$ cat src/rtl/sabit_veriler.vh
// rtl/sabit_veriler.vh - shared core constants and memory-port arbiter state encodings
`ifndef SABIT_VERILER_VH
`define SABIT_VERILER_VH

`define DATA_WIDTH       32
`define FIRST_ADDR       32'h0000_0000

`define ARB_IDLE         3'd0
`define ARB_REQ_I        3'd1
`define ARB_REQ_D        3'd2
`define ARB_WAIT_I       3'd3
`define ARB_WAIT_D       3'd4

`define ARB_STARVE_LIMIT 4

`endif

$ cat src/rtl/mem_port_arbiter_pkg.sv
// rtl/mem_port_arbiter_pkg.sv - types and defaults for the shared memory-port arbiter
package mem_port_arbiter_pkg;
`include "sabit_veriler.vh"

    localparam int ARB_DW        = `DATA_WIDTH;
    localparam int ARB_LIMIT_DEF = `ARB_STARVE_LIMIT;

    typedef enum logic [2:0] {
        ST_IDLE   = `ARB_IDLE,
        ST_REQ_I  = `ARB_REQ_I,
        ST_REQ_D  = `ARB_REQ_D,
        ST_WAIT_I = `ARB_WAIT_I,
        ST_WAIT_D = `ARB_WAIT_D
    } arb_state_e;

    // Bits needed to hold a count from 0 up to and including limit.
    function automatic int cnt_width(input int limit);
        return (limit < 1) ? 1 : $clog2(limit + 1);
    endfunction
endpackage

$ cat src/rtl/mem_port_arbiter_if.sv
// rtl/mem_port_arbiter_if.sv - fetch, load/store and cache-port signal bundle
interface mem_port_arbiter_if
    import mem_port_arbiter_pkg::*;
#(
    parameter int DATA_WIDTH = ARB_DW
);
    logic                  if_req;
    logic [DATA_WIDTH-1:0] if_addr;
    logic                  if_flush;
    logic                  if_valid;
    logic [DATA_WIDTH-1:0] if_data;
    logic                  if_stall;

    logic                  d_req;
    logic                  d_we;
    logic [DATA_WIDTH-1:0] d_addr;
    logic [DATA_WIDTH-1:0] d_wdata;
    logic [3:0]            d_wstrb;
    logic                  d_ready;
    logic [DATA_WIDTH-1:0] d_rdata;
    logic                  d_busy;

    logic                  mem_req;
    logic                  mem_we;
    logic [DATA_WIDTH-1:0] mem_addr;
    logic [DATA_WIDTH-1:0] mem_wdata;
    logic [3:0]            mem_wstrb;
    logic                  mem_gnt;
    logic                  mem_rvalid;
    logic [DATA_WIDTH-1:0] mem_rdata;

    modport slave (
        input  if_req, if_addr, if_flush, d_req, d_we, d_addr, d_wdata, d_wstrb,
               mem_gnt, mem_rvalid, mem_rdata,
        output if_valid, if_data, if_stall, d_ready, d_rdata, d_busy,
               mem_req, mem_we, mem_addr, mem_wdata, mem_wstrb
    );

    modport master (
        output if_req, if_addr, if_flush, d_req, d_we, d_addr, d_wdata, d_wstrb,
               mem_gnt, mem_rvalid, mem_rdata,
        input  if_valid, if_data, if_stall, d_ready, d_rdata, d_busy,
               mem_req, mem_we, mem_addr, mem_wdata, mem_wstrb
    );
endinterface

$ cat src/rtl/arb_starve_counter.sv
// rtl/arb_starve_counter.sv - saturating count of data grants made while fetch waits
module arb_starve_counter #(
    parameter int LIMIT = 4,
    parameter int W     = 3
) (
    input  logic clk,
    input  logic reset,
    input  logic clr,
    input  logic inc,
    output logic at_limit
);
    logic [W-1:0] cnt_q;
    logic [W-1:0] cnt_d;

    assign at_limit = (cnt_q == W'(LIMIT));

    // Clear wins over increment; the count parks at LIMIT instead of wrapping.
    always_comb begin
        cnt_d = cnt_q;
        if (clr) begin
            cnt_d = '0;
        end else if (inc && !at_limit) begin
            cnt_d = cnt_q + 1'b1;
        end
    end

    // Count register.
    always_ff @(posedge clk) begin
        if (!reset) begin
            cnt_q <= '0;
        end else begin
            cnt_q <= cnt_d;
        end
    end
endmodule

$ cat src/rtl/mem_port_arbiter.sv
// rtl/mem_port_arbiter.sv - shares one memory port between fetch and load/store
module mem_port_arbiter
    import mem_port_arbiter_pkg::*;
#(
    parameter int DATA_WIDTH   = ARB_DW,
    parameter int STARVE_LIMIT = ARB_LIMIT_DEF
) (
    input logic              clk,
    input logic              reset,
    mem_port_arbiter_if.slave bus
);
    localparam int CW = cnt_width(STARVE_LIMIT);

    arb_state_e            state_q, state_d;
    logic                  drop_q, drop_d;
    logic                  mem_req_q, mem_req_d;
    logic                  mem_we_q, mem_we_d;
    logic [DATA_WIDTH-1:0] mem_addr_q, mem_addr_d;
    logic [DATA_WIDTH-1:0] mem_wdata_q, mem_wdata_d;
    logic [3:0]            mem_wstrb_q, mem_wstrb_d;

    logic                  if_valid;
    logic                  d_ready;
    logic                  i_pend;
    logic                  grant_i;
    logic                  grant_d;
    logic                  starve_clr;
    logic                  starve_inc;
    logic                  starve_at_limit;

    arb_starve_counter #(
        .LIMIT (STARVE_LIMIT),
        .W     (CW)
    ) u_starve (
        .clk      (clk),
        .reset    (reset),
        .clr      (starve_clr),
        .inc      (starve_inc),
        .at_limit (starve_at_limit)
    );

    // Winner selection in IDLE: data first unless fetch has waited out the starve limit.
    // A fetch arriving together with a flush is held off one cycle so the new PC is used.
    always_comb begin
        i_pend  = bus.if_req & ~bus.if_flush;
        grant_i = 1'b0;
        grant_d = 1'b0;
        if (state_q == ST_IDLE) begin
            if (i_pend && (!bus.d_req || starve_at_limit)) begin
                grant_i = 1'b1;
            end else if (bus.d_req) begin
                grant_d = 1'b1;
            end
        end
        starve_clr = grant_i | ((state_q == ST_IDLE) & ~bus.if_req);
        starve_inc = grant_d & bus.if_req;
    end

    // Transaction sequencer: latch command, hold until grant, wait for response, route it.
    always_comb begin
        state_d     = state_q;
        drop_d      = drop_q;
        mem_req_d   = mem_req_q;
        mem_we_d    = mem_we_q;
        mem_addr_d  = mem_addr_q;
        mem_wdata_d = mem_wdata_q;
        mem_wstrb_d = mem_wstrb_q;
        if_valid    = 1'b0;
        d_ready     = 1'b0;
        case (state_q)
            ST_IDLE: begin
                drop_d = 1'b0;
                if (grant_i) begin
                    mem_req_d   = 1'b1;
                    mem_we_d    = 1'b0;
                    mem_addr_d  = bus.if_addr;
                    mem_wdata_d = '0;
                    mem_wstrb_d = 4'b0000;
                    state_d     = ST_REQ_I;
                end else if (grant_d) begin
                    mem_req_d   = 1'b1;
                    mem_we_d    = bus.d_we;
                    mem_addr_d  = bus.d_addr;
                    mem_wdata_d = bus.d_wdata;
                    mem_wstrb_d = bus.d_wstrb;
                    state_d     = ST_REQ_D;
                end
            end
            ST_REQ_I: begin
                if (bus.if_flush) begin
                    drop_d = 1'b1;
                end
                if (bus.mem_gnt) begin
                    mem_req_d = 1'b0;
                    state_d   = ST_WAIT_I;
                end
            end
            ST_REQ_D: begin
                if (bus.mem_gnt) begin
                    mem_req_d = 1'b0;
                    state_d   = ST_WAIT_D;
                end
            end
            ST_WAIT_I: begin
                if (bus.mem_rvalid) begin
                    if_valid = ~drop_q & ~bus.if_flush;
                    drop_d   = 1'b0;
                    state_d  = ST_IDLE;
                end else if (bus.if_flush) begin
                    drop_d = 1'b1;
                end
            end
            ST_WAIT_D: begin
                if (bus.mem_rvalid) begin
                    d_ready = 1'b1;
                    state_d = ST_IDLE;
                end
            end
            default: begin
                state_d   = ST_IDLE;
                mem_req_d = 1'b0;
                drop_d    = 1'b0;
            end
        endcase
    end

    // State and command registers; reset abandons any transaction in flight.
    always_ff @(posedge clk) begin
        if (!reset) begin
            state_q     <= ST_IDLE;
            drop_q      <= 1'b0;
            mem_req_q   <= 1'b0;
            mem_we_q    <= 1'b0;
            mem_addr_q  <= '0;
            mem_wdata_q <= '0;
            mem_wstrb_q <= 4'b0000;
        end else begin
            state_q     <= state_d;
            drop_q      <= drop_d;
            mem_req_q   <= mem_req_d;
            mem_we_q    <= mem_we_d;
            mem_addr_q  <= mem_addr_d;
            mem_wdata_q <= mem_wdata_d;
            mem_wstrb_q <= mem_wstrb_d;
        end
    end

    assign bus.if_valid  = if_valid;
    assign bus.if_data   = bus.mem_rdata;
    assign bus.if_stall  = bus.if_req & ~if_valid;
    assign bus.d_ready   = d_ready;
    assign bus.d_rdata   = bus.mem_rdata;
    assign bus.d_busy    = bus.d_req & ~d_ready;
    assign bus.mem_req   = mem_req_q;
    assign bus.mem_we    = mem_we_q;
    assign bus.mem_addr  = mem_addr_q;
    assign bus.mem_wdata = mem_wdata_q;
    assign bus.mem_wstrb = mem_wstrb_q;
endmodule
$ cat src/flat_wrapper.sv
// flat-port wrapper written by rule: the top's interface ports become plain ports
module mem_port_arbiter_flat import mem_port_arbiter_pkg::*;
#(
    parameter int DATA_WIDTH   = ARB_DW,
    parameter int STARVE_LIMIT = ARB_LIMIT_DEF
)
  (clk, reset, bus_if_req, bus_if_addr, bus_if_flush, bus_d_req, bus_d_we, bus_d_addr, bus_d_wdata, bus_d_wstrb, bus_mem_gnt, bus_mem_rvalid, bus_mem_rdata, bus_if_valid, bus_if_data, bus_if_stall, bus_d_ready, bus_d_rdata, bus_d_busy, bus_mem_req, bus_mem_we, bus_mem_addr, bus_mem_wdata, bus_mem_wstrb);
  mem_port_arbiter_if #(.DATA_WIDTH(DATA_WIDTH)) bus_i ();
  input logic clk;
  input logic reset;
  input wire logic [$bits(bus_i.if_req)-1:0] bus_if_req;
  input wire logic [$bits(bus_i.if_addr)-1:0] bus_if_addr;
  input wire logic [$bits(bus_i.if_flush)-1:0] bus_if_flush;
  input wire logic [$bits(bus_i.d_req)-1:0] bus_d_req;
  input wire logic [$bits(bus_i.d_we)-1:0] bus_d_we;
  input wire logic [$bits(bus_i.d_addr)-1:0] bus_d_addr;
  input wire logic [$bits(bus_i.d_wdata)-1:0] bus_d_wdata;
  input wire logic [$bits(bus_i.d_wstrb)-1:0] bus_d_wstrb;
  input wire logic [$bits(bus_i.mem_gnt)-1:0] bus_mem_gnt;
  input wire logic [$bits(bus_i.mem_rvalid)-1:0] bus_mem_rvalid;
  input wire logic [$bits(bus_i.mem_rdata)-1:0] bus_mem_rdata;
  output wire logic [$bits(bus_i.if_valid)-1:0] bus_if_valid;
  output wire logic [$bits(bus_i.if_data)-1:0] bus_if_data;
  output wire logic [$bits(bus_i.if_stall)-1:0] bus_if_stall;
  output wire logic [$bits(bus_i.d_ready)-1:0] bus_d_ready;
  output wire logic [$bits(bus_i.d_rdata)-1:0] bus_d_rdata;
  output wire logic [$bits(bus_i.d_busy)-1:0] bus_d_busy;
  output wire logic [$bits(bus_i.mem_req)-1:0] bus_mem_req;
  output wire logic [$bits(bus_i.mem_we)-1:0] bus_mem_we;
  output wire logic [$bits(bus_i.mem_addr)-1:0] bus_mem_addr;
  output wire logic [$bits(bus_i.mem_wdata)-1:0] bus_mem_wdata;
  output wire logic [$bits(bus_i.mem_wstrb)-1:0] bus_mem_wstrb;
  assign bus_i.if_req = bus_if_req;
  assign bus_i.if_addr = bus_if_addr;
  assign bus_i.if_flush = bus_if_flush;
  assign bus_i.d_req = bus_d_req;
  assign bus_i.d_we = bus_d_we;
  assign bus_i.d_addr = bus_d_addr;
  assign bus_i.d_wdata = bus_d_wdata;
  assign bus_i.d_wstrb = bus_d_wstrb;
  assign bus_i.mem_gnt = bus_mem_gnt;
  assign bus_i.mem_rvalid = bus_mem_rvalid;
  assign bus_i.mem_rdata = bus_mem_rdata;
  assign bus_if_valid = bus_i.if_valid;
  assign bus_if_data = bus_i.if_data;
  assign bus_if_stall = bus_i.if_stall;
  assign bus_d_ready = bus_i.d_ready;
  assign bus_d_rdata = bus_i.d_rdata;
  assign bus_d_busy = bus_i.d_busy;
  assign bus_mem_req = bus_i.mem_req;
  assign bus_mem_we = bus_i.mem_we;
  assign bus_mem_addr = bus_i.mem_addr;
  assign bus_mem_wdata = bus_i.mem_wdata;
  assign bus_mem_wstrb = bus_i.mem_wstrb;
  mem_port_arbiter #(.DATA_WIDTH(DATA_WIDTH), .STARVE_LIMIT(STARVE_LIMIT)) u_core (.clk(clk), .reset(reset), .bus(bus_i));
endmodule
$ cat config.mk
export PLATFORM = asap7
export DESIGN_NAME = mem_port_arbiter_flat
export DESIGN_NICKNAME = d
export VERILOG_FILES = /design/src/rtl/mem_port_arbiter_pkg.sv /design/src/rtl/mem_port_arbiter_if.sv /design/src/rtl/arb_starve_counter.sv /design/src/rtl/mem_port_arbiter.sv /design/src/flat_wrapper.sv
export VERILOG_INCLUDE_DIRS = /design/src /design/src/rtl
export SDC_FILE = /design/constraint.sdc
export NUM_CORES = 1
export LEC_CHECK = 0
export ABC_CLOCK_PERIOD_IN_PS = 420
export BUFFER_PORTS_ARGS = -buffer_cell BUFx3_ASAP7_75t_R
export CORE_ASPECT_RATIO = 0.6
export CORE_UTILIZATION = 45
export CORNER = BC
export DETAILED_ROUTE_END_ITERATION = 10
export PLACE_DENSITY = 0.76
export SLEW_MARGIN = 10
export SYNTH_ARGS = -nofsm -noshare
export SYNTH_HDL_FRONTEND = slang
export SYNTH_SLANG_ARGS = --single-unit
$ cat constraint.sdc
# times in ps, capacitances in fF
create_clock -name clk -period 420 [get_ports clk]
set_clock_uncertainty 10 [all_clocks]
set_input_delay 42 -clock clk [delete_from_list [all_inputs] [get_ports clk]]
set_output_delay 42 -clock clk [all_outputs]
set_load 5 [all_outputs]
* Yosys cells after proc, flatten, opt, wreduce, memory -nomap -nowiden
Index checks and enable logic that the tools add are counted.
** Storage, ports and cells
- Input port bits :: 140
- Flip-flop bits (word level) :: 77
- Logic and storage cells :: 77
** Operators by class
- Add/sub/neg operators :: 1
- Bitwise gates (word level) :: 14
- Reduce and logical (&&, ||, !) cells :: 14
- Mux-type cells :: 30
- Eq/ne operators :: 10
** Operator list (count)
- $mux W32 :: 4
- $mux W1 :: 16
- $mux W3 :: 5
- $pmux W3 S4 :: 1
- $mux W4 :: 2
- $reduce_or A2 Y1 :: 4
- $not A1 Y1 :: 7
- $and A1 B1 Y1 :: 6
- $eq A3 B2 Y1 const B :: 2
- $eq A3 B3 Y1 const B :: 2
- $pmux W1 S3 :: 2
- $ne A2 B1 Y1 const B :: 2
- $ne A2 B2 Y1 const B :: 2
- $reduce_and A4 Y1 :: 1
- $add A3 B1 Y3 const B :: 1
- $eq A3 B1 Y1 const B :: 1
- $logic_not A3 Y1 :: 1
- $ne A3 B1 Y1 const B :: 1
- $reduce_and A3 Y1 :: 1
- $logic_and A1 B1 Y1 :: 2
- $logic_not A1 Y1 :: 2
- $reduce_and A2 Y1 :: 1
- $reduce_bool A2 Y1 :: 1
- $logic_or A1 B1 Y1 :: 1
- $or A1 B1 Y1 :: 1

* Depth between registers and ports, before layout
- Word-level depth :: 8
- Mapped depth :: 7
- Mapped depth without buffers :: 5

* By module
A second synthesis with hierarchy kept.
** Second synthesis, totals
- Cell total of the unflattened synthesis :: 524
- Area total of the unflattened synthesis :: 62.665 µm²
** By module, submodules not included
- mem_port_arbiter :: instances 1, seq. area each 21.578 µm², cells an instance 505, area an instance 60.347 µm²
- arb_starve_counter :: instances 1, seq. area each 0.875 µm², cells an instance 19, area an instance 2.318 µm²

* Worst setup path before layout
Ideal clock, no wire load.
- Path kind :: register to output
- Start point :: register u_core.state_q[1]
- End point :: output bus_if_stall
- Data required time :: 368.0 ps
- Setup slack :: 230.4 ps
- Cell stages (with the launch flop) :: 6
- Arrival :: 137.6 ps
- Path buffers :: 1
- Cell sequence :: DFFHQNx1 BUFx2 INVx1 NAND2x1 OR5x1 AND2x2
** Between the ends
- Word-level cells in the longest chain between the ends :: 4
** RTL lines
- from (decl) :: line mem_port_arbiter.sv:14 : arb_state_e state_q, state_d;
- from (signal assigned) :: line mem_port_arbiter.sv:138 : state_q <= state_d;
- $eq A3 B2 Y1 :: line mem_port_arbiter.sv:70 : case (state_q)
- $mux W1 :: line mem_port_arbiter.sv:70
- $not A1 Y1 :: line mem_port_arbiter.sv:150 : assign bus.if_stall = bus.if_req & ~if_valid;
- $and A1 B1 Y1 :: line mem_port_arbiter.sv:150
- to (decl) :: line flat_wrapper.sv:24 : output wire logic [$bits(bus_i.if_stall)-1:0] bus_if_stall;
Every way passes these cells.

* Worst setup path after layout
Ends and elaborated chain as after synthesis.

==> run summary <==
For this block, the via count after detailed routing is 4837. For this design the ratio of total power to cell area is 12200 nW/um^2. Number of primary I/O pins: 278. Synthesis produced a netlist whose cell count is 553.

The number of different library cells used by synthesis comes to 28. STA classifies the critical path startpoint as a register. The internal power is 0.619 mW, and the global-route usage over all layers is 9.10%. In the detailed route, the total length drawn on M4 is 206 microns. The worst pin sits at a relative slew slack of 39.4%. The detail route stage leaves a number of antenna-violating nets equal to 0. The standard-cell row count was 33. The number of vias per cell is 6.77. The path type of the worst min-delay path was input pin to register. The run gives 0 as the final number of max-transition violations.

The length of the first detailed-routing pass in iterations came out at 4. The reported leakage power is 51.7 nW. Counting the fill cells in the layout gives 725. The tools report the clock sink count as 77.

The number of resized instances in the post-cts repair step is 0, and the routed length on M3 is 544 microns. The total count of hold-check failures in the final report was 0. The H-tree depth came out at 3.

For the worst setup path, the data arrival time is 215 ps. The area inside the core boundary came out at 135 sq um. For the clock share of power, the log shows 25.3%.

The number of synthesis warnings is 1. The remaining global-route overflow came out at 0. The clock passes through at most 2 buffers.

The mapped cell area came out at 62.1 sq um. The shortest clock period the worst path allows after layout came out at 267 ps. The required time of the critical path was 368 ps. TritonCTS built the clock tree. Combinational logic is responsible for 36.9% of the overall power. Across all hold checks on the routed design, the worst slack comes to 5.01 ps. Measured along the x axis, the die boundary spans 17.2 microns. The average wire per cell in the routed design is 2.00 microns. Of the total power, registers draw 37.7%.

In this run the register-to-register setup slack is 153 ps. STA classifies the critical path endpoint as an output port. The largest driver fanout on the critical path is 11.

The run gives 0 as the number of max-cap violations. The synthesized flop and latch total works out to 77. The library cell used most frequently in the layout, excluding fill and tap cells, is BUFx3_ASAP7_75t_R.

The worst path uses 63.6% of the clock period. The tools report the final weighted congestion in routability-driven placement as 0.548. By startpoint and endpoint, the worst setup path is classified as register to output port. The count of routing violations after the opening detailed-route iteration is 112, and the starting utilization of the core area is 46.1%. The CTS clock-pin slew for the worst setup and hold paths was 20 ps; the post-placement cell count was 698. The sequential cell area fraction in the yosys report is 36.2%. The first global-routing pass estimated 2.26 mm of wire. The top cell types in the final layout, fill and taps aside, are BUFx3_ASAP7_75t_R, INVx1_ASAP7_75t_R, OA21x2_ASAP7_75t_R.

For the quantity of hold-fixing buffers added after cts, the log shows 0. The run finished with clean final reports. The final total negative setup slack was 0 ps; the number of remaining DRC errors was 0. Detailed placement ended at an HPWL of 1.05 mm. The die is 11.1 microns tall. For this run, the number of standard cells in the final layout without fillers is 714. The total setup violations reported at the end of the flow was 0; the net switching power of the design was 0.285 mW. Area of the die: 190 sq um. The switching part of the total is 31.5%, and the proportion of layout cells with a drive suffix above 1 is 56.6%. Buffers inserted during clock tree synthesis total 9. The via count of the first global-routing pass was 4731.

The routed design has 1.43 mm of wire. In this run the tool buffered the top-level ports with 181 buffer cells. The maximum number of pins on one net before global-route repair is 76, and the peak supply drop is 0.00282 V. For the pin with the worst max-slew slack, the measured transition is 194 ps. Post-CTS setup-driven buffer insertion count: 0. A synthesized cell averages 0.112 sq um.

For the worst-skew pair, the clock arrives at the later sink with an insertion delay of 47 ps. In the final design database the tool counted 783 nets. Area added between synthesis and finish: 19.5%.

The number of antenna diodes in the final layout is 0. In the final routing, the length of wire on M2 measures 580 microns. The tree is rooted in a BUFx4_ASAP7_75t_R. The number of nets in the synthesized netlist is 693. Setup repair after global routing left no endpoint under its margin.

The maximum operating frequency came out at 3.75 GHz.
## metrics by stage
stage | total power, mW | instance area (sq um) | setup slack, ps | util [%]
finish | 0.904 | 74.2 | 153 | 55.1
detailed placement | 0.684 | 72.0 | 160 | 53.4
global placement | 0.682 | 72.0 | 161 | 53.4
CTS | 0.907 | 74.2 | 151 | 55.1
global route | 0.928 | 74.2 | 146 | 55.1
floorplan | 0.632 | 62.1 | 230 | -
## layer usage
metal / part of all wire [%] / global-route usage, %
M7: 0 / 0
M6: 0.70 / 0.684
M5: 6.0 / 3.10
M4: 14 / 5.23
M3: 38 / 15.0
M2: 41 / 21.2
## power groups by stage
stage                     sequential, mW  combinational [mW]  clock (mW)
after floorplan                    0.347               0.284           0
after global placement             0.351               0.330           0
after detailed placement           0.352               0.333           0
after CTS                          0.341               0.334       0.232
after global routing               0.343               0.347       0.238
final                              0.341               0.334       0.229
## final cells by class
type,count,area [sq um],share of cell area [%]
multi-input combinational,289,27.9,37.7
sequential,77,22.5,30.3
timing repair buffer,182,16.0,21.5
inverter,84,3.69,4.97
clock buffer,13,1.94,2.61
tap,66,1.92,2.59
clock inverter,3,0.248,0.334
## critical path, stage by stage, from the launching register on
cell and delay [ps]:
DFFHQNx1_ASAP7_75t_R 64, INVx1_ASAP7_75t_R 20, NAND2x1_ASAP7_75t_R 10, OR5x1_ASAP7_75t_R 38, AND2x2_ASAP7_75t_R 17, BUFx3_ASAP7_75t_R 16
## Yosys cell counts
cell type	count	share of area (%)
NAND3x1_ASAP7_75t_R	1	0.26
AND2x4_ASAP7_75t_R	2	0.47
OR2x2_ASAP7_75t_R	2	0.28
OA31x2_ASAP7_75t_R	1	0.35
NAND2x1_ASAP7_75t_R	2	0.28
INVx1_ASAP7_75t_R	83	5.9
BUFx3_ASAP7_75t_R	7	0.99
AO21x1_ASAP7_75t_R	2	0.28
INVx2_ASAP7_75t_R	1	0.094
AO32x1_ASAP7_75t_R	1	0.19
BUFx2_ASAP7_75t_R	90	11
AND2x2_ASAP7_75t_R	41	5.8
BUFx4f_ASAP7_75t_R	3	0.56
AO31x2_ASAP7_75t_R	1	0.38
AND4x1_ASAP7_75t_R	2	0.33
AND3x1_ASAP7_75t_R	41	5.8
NOR2x1_ASAP7_75t_R	4	0.56
OR5x1_ASAP7_75t_R	1	0.19
OR4x1_ASAP7_75t_R	1	0.16
OA21x2_ASAP7_75t_R	79	13
BUFx6f_ASAP7_75t_R	3	0.70
DFFHQNx1_ASAP7_75t_R	77	36
OA211x2_ASAP7_75t_R	5	0.94
AND3x2_ASAP7_75t_R	31	5.1
AO21x2_ASAP7_75t_R	1	0.16
OR3x1_ASAP7_75t_R	66	9.3
NAND2x2_ASAP7_75t_R	2	0.47
XNOR2x2_ASAP7_75t_R	3	0.78
## logic make-up after synthesis
family,Yosys count,synth area share [%]
buffers and inverters,187,18.8
xor gates and xnor gates,3,0.775
DFF,77,36.2
and+or+nand+nor,196,29.0
AOI/OAI and AO/OA,90,15.3
## flip-flops by register name (all words and copies together), names as in the netlist
signal                 flops
u_core.bus.mem_we          1
u_core.bus.mem_addr       32
u_core.bus.mem_wdata      32
u_core.u_starve.cnt_q      3
u_core.drop_q              1
u_core.bus.mem_req         1
u_core.state_q             3
u_core.bus.mem_wstrb       4
## worst paths after layout
check,start,endpoint,cells past startpoint
worst max-delay path,u_core.state_q[1],bus_if_stall,5
worst min-delay path,bus_d_wdata[9],u_core.bus.mem_wdata[9],3
worst max register to register,u_core.state_q[1],u_core.bus.mem_addr[15],5
worst min register to register,u_core.drop_q,u_core.drop_q,2
No activity file was read; power rests on OpenSTA's default activity.
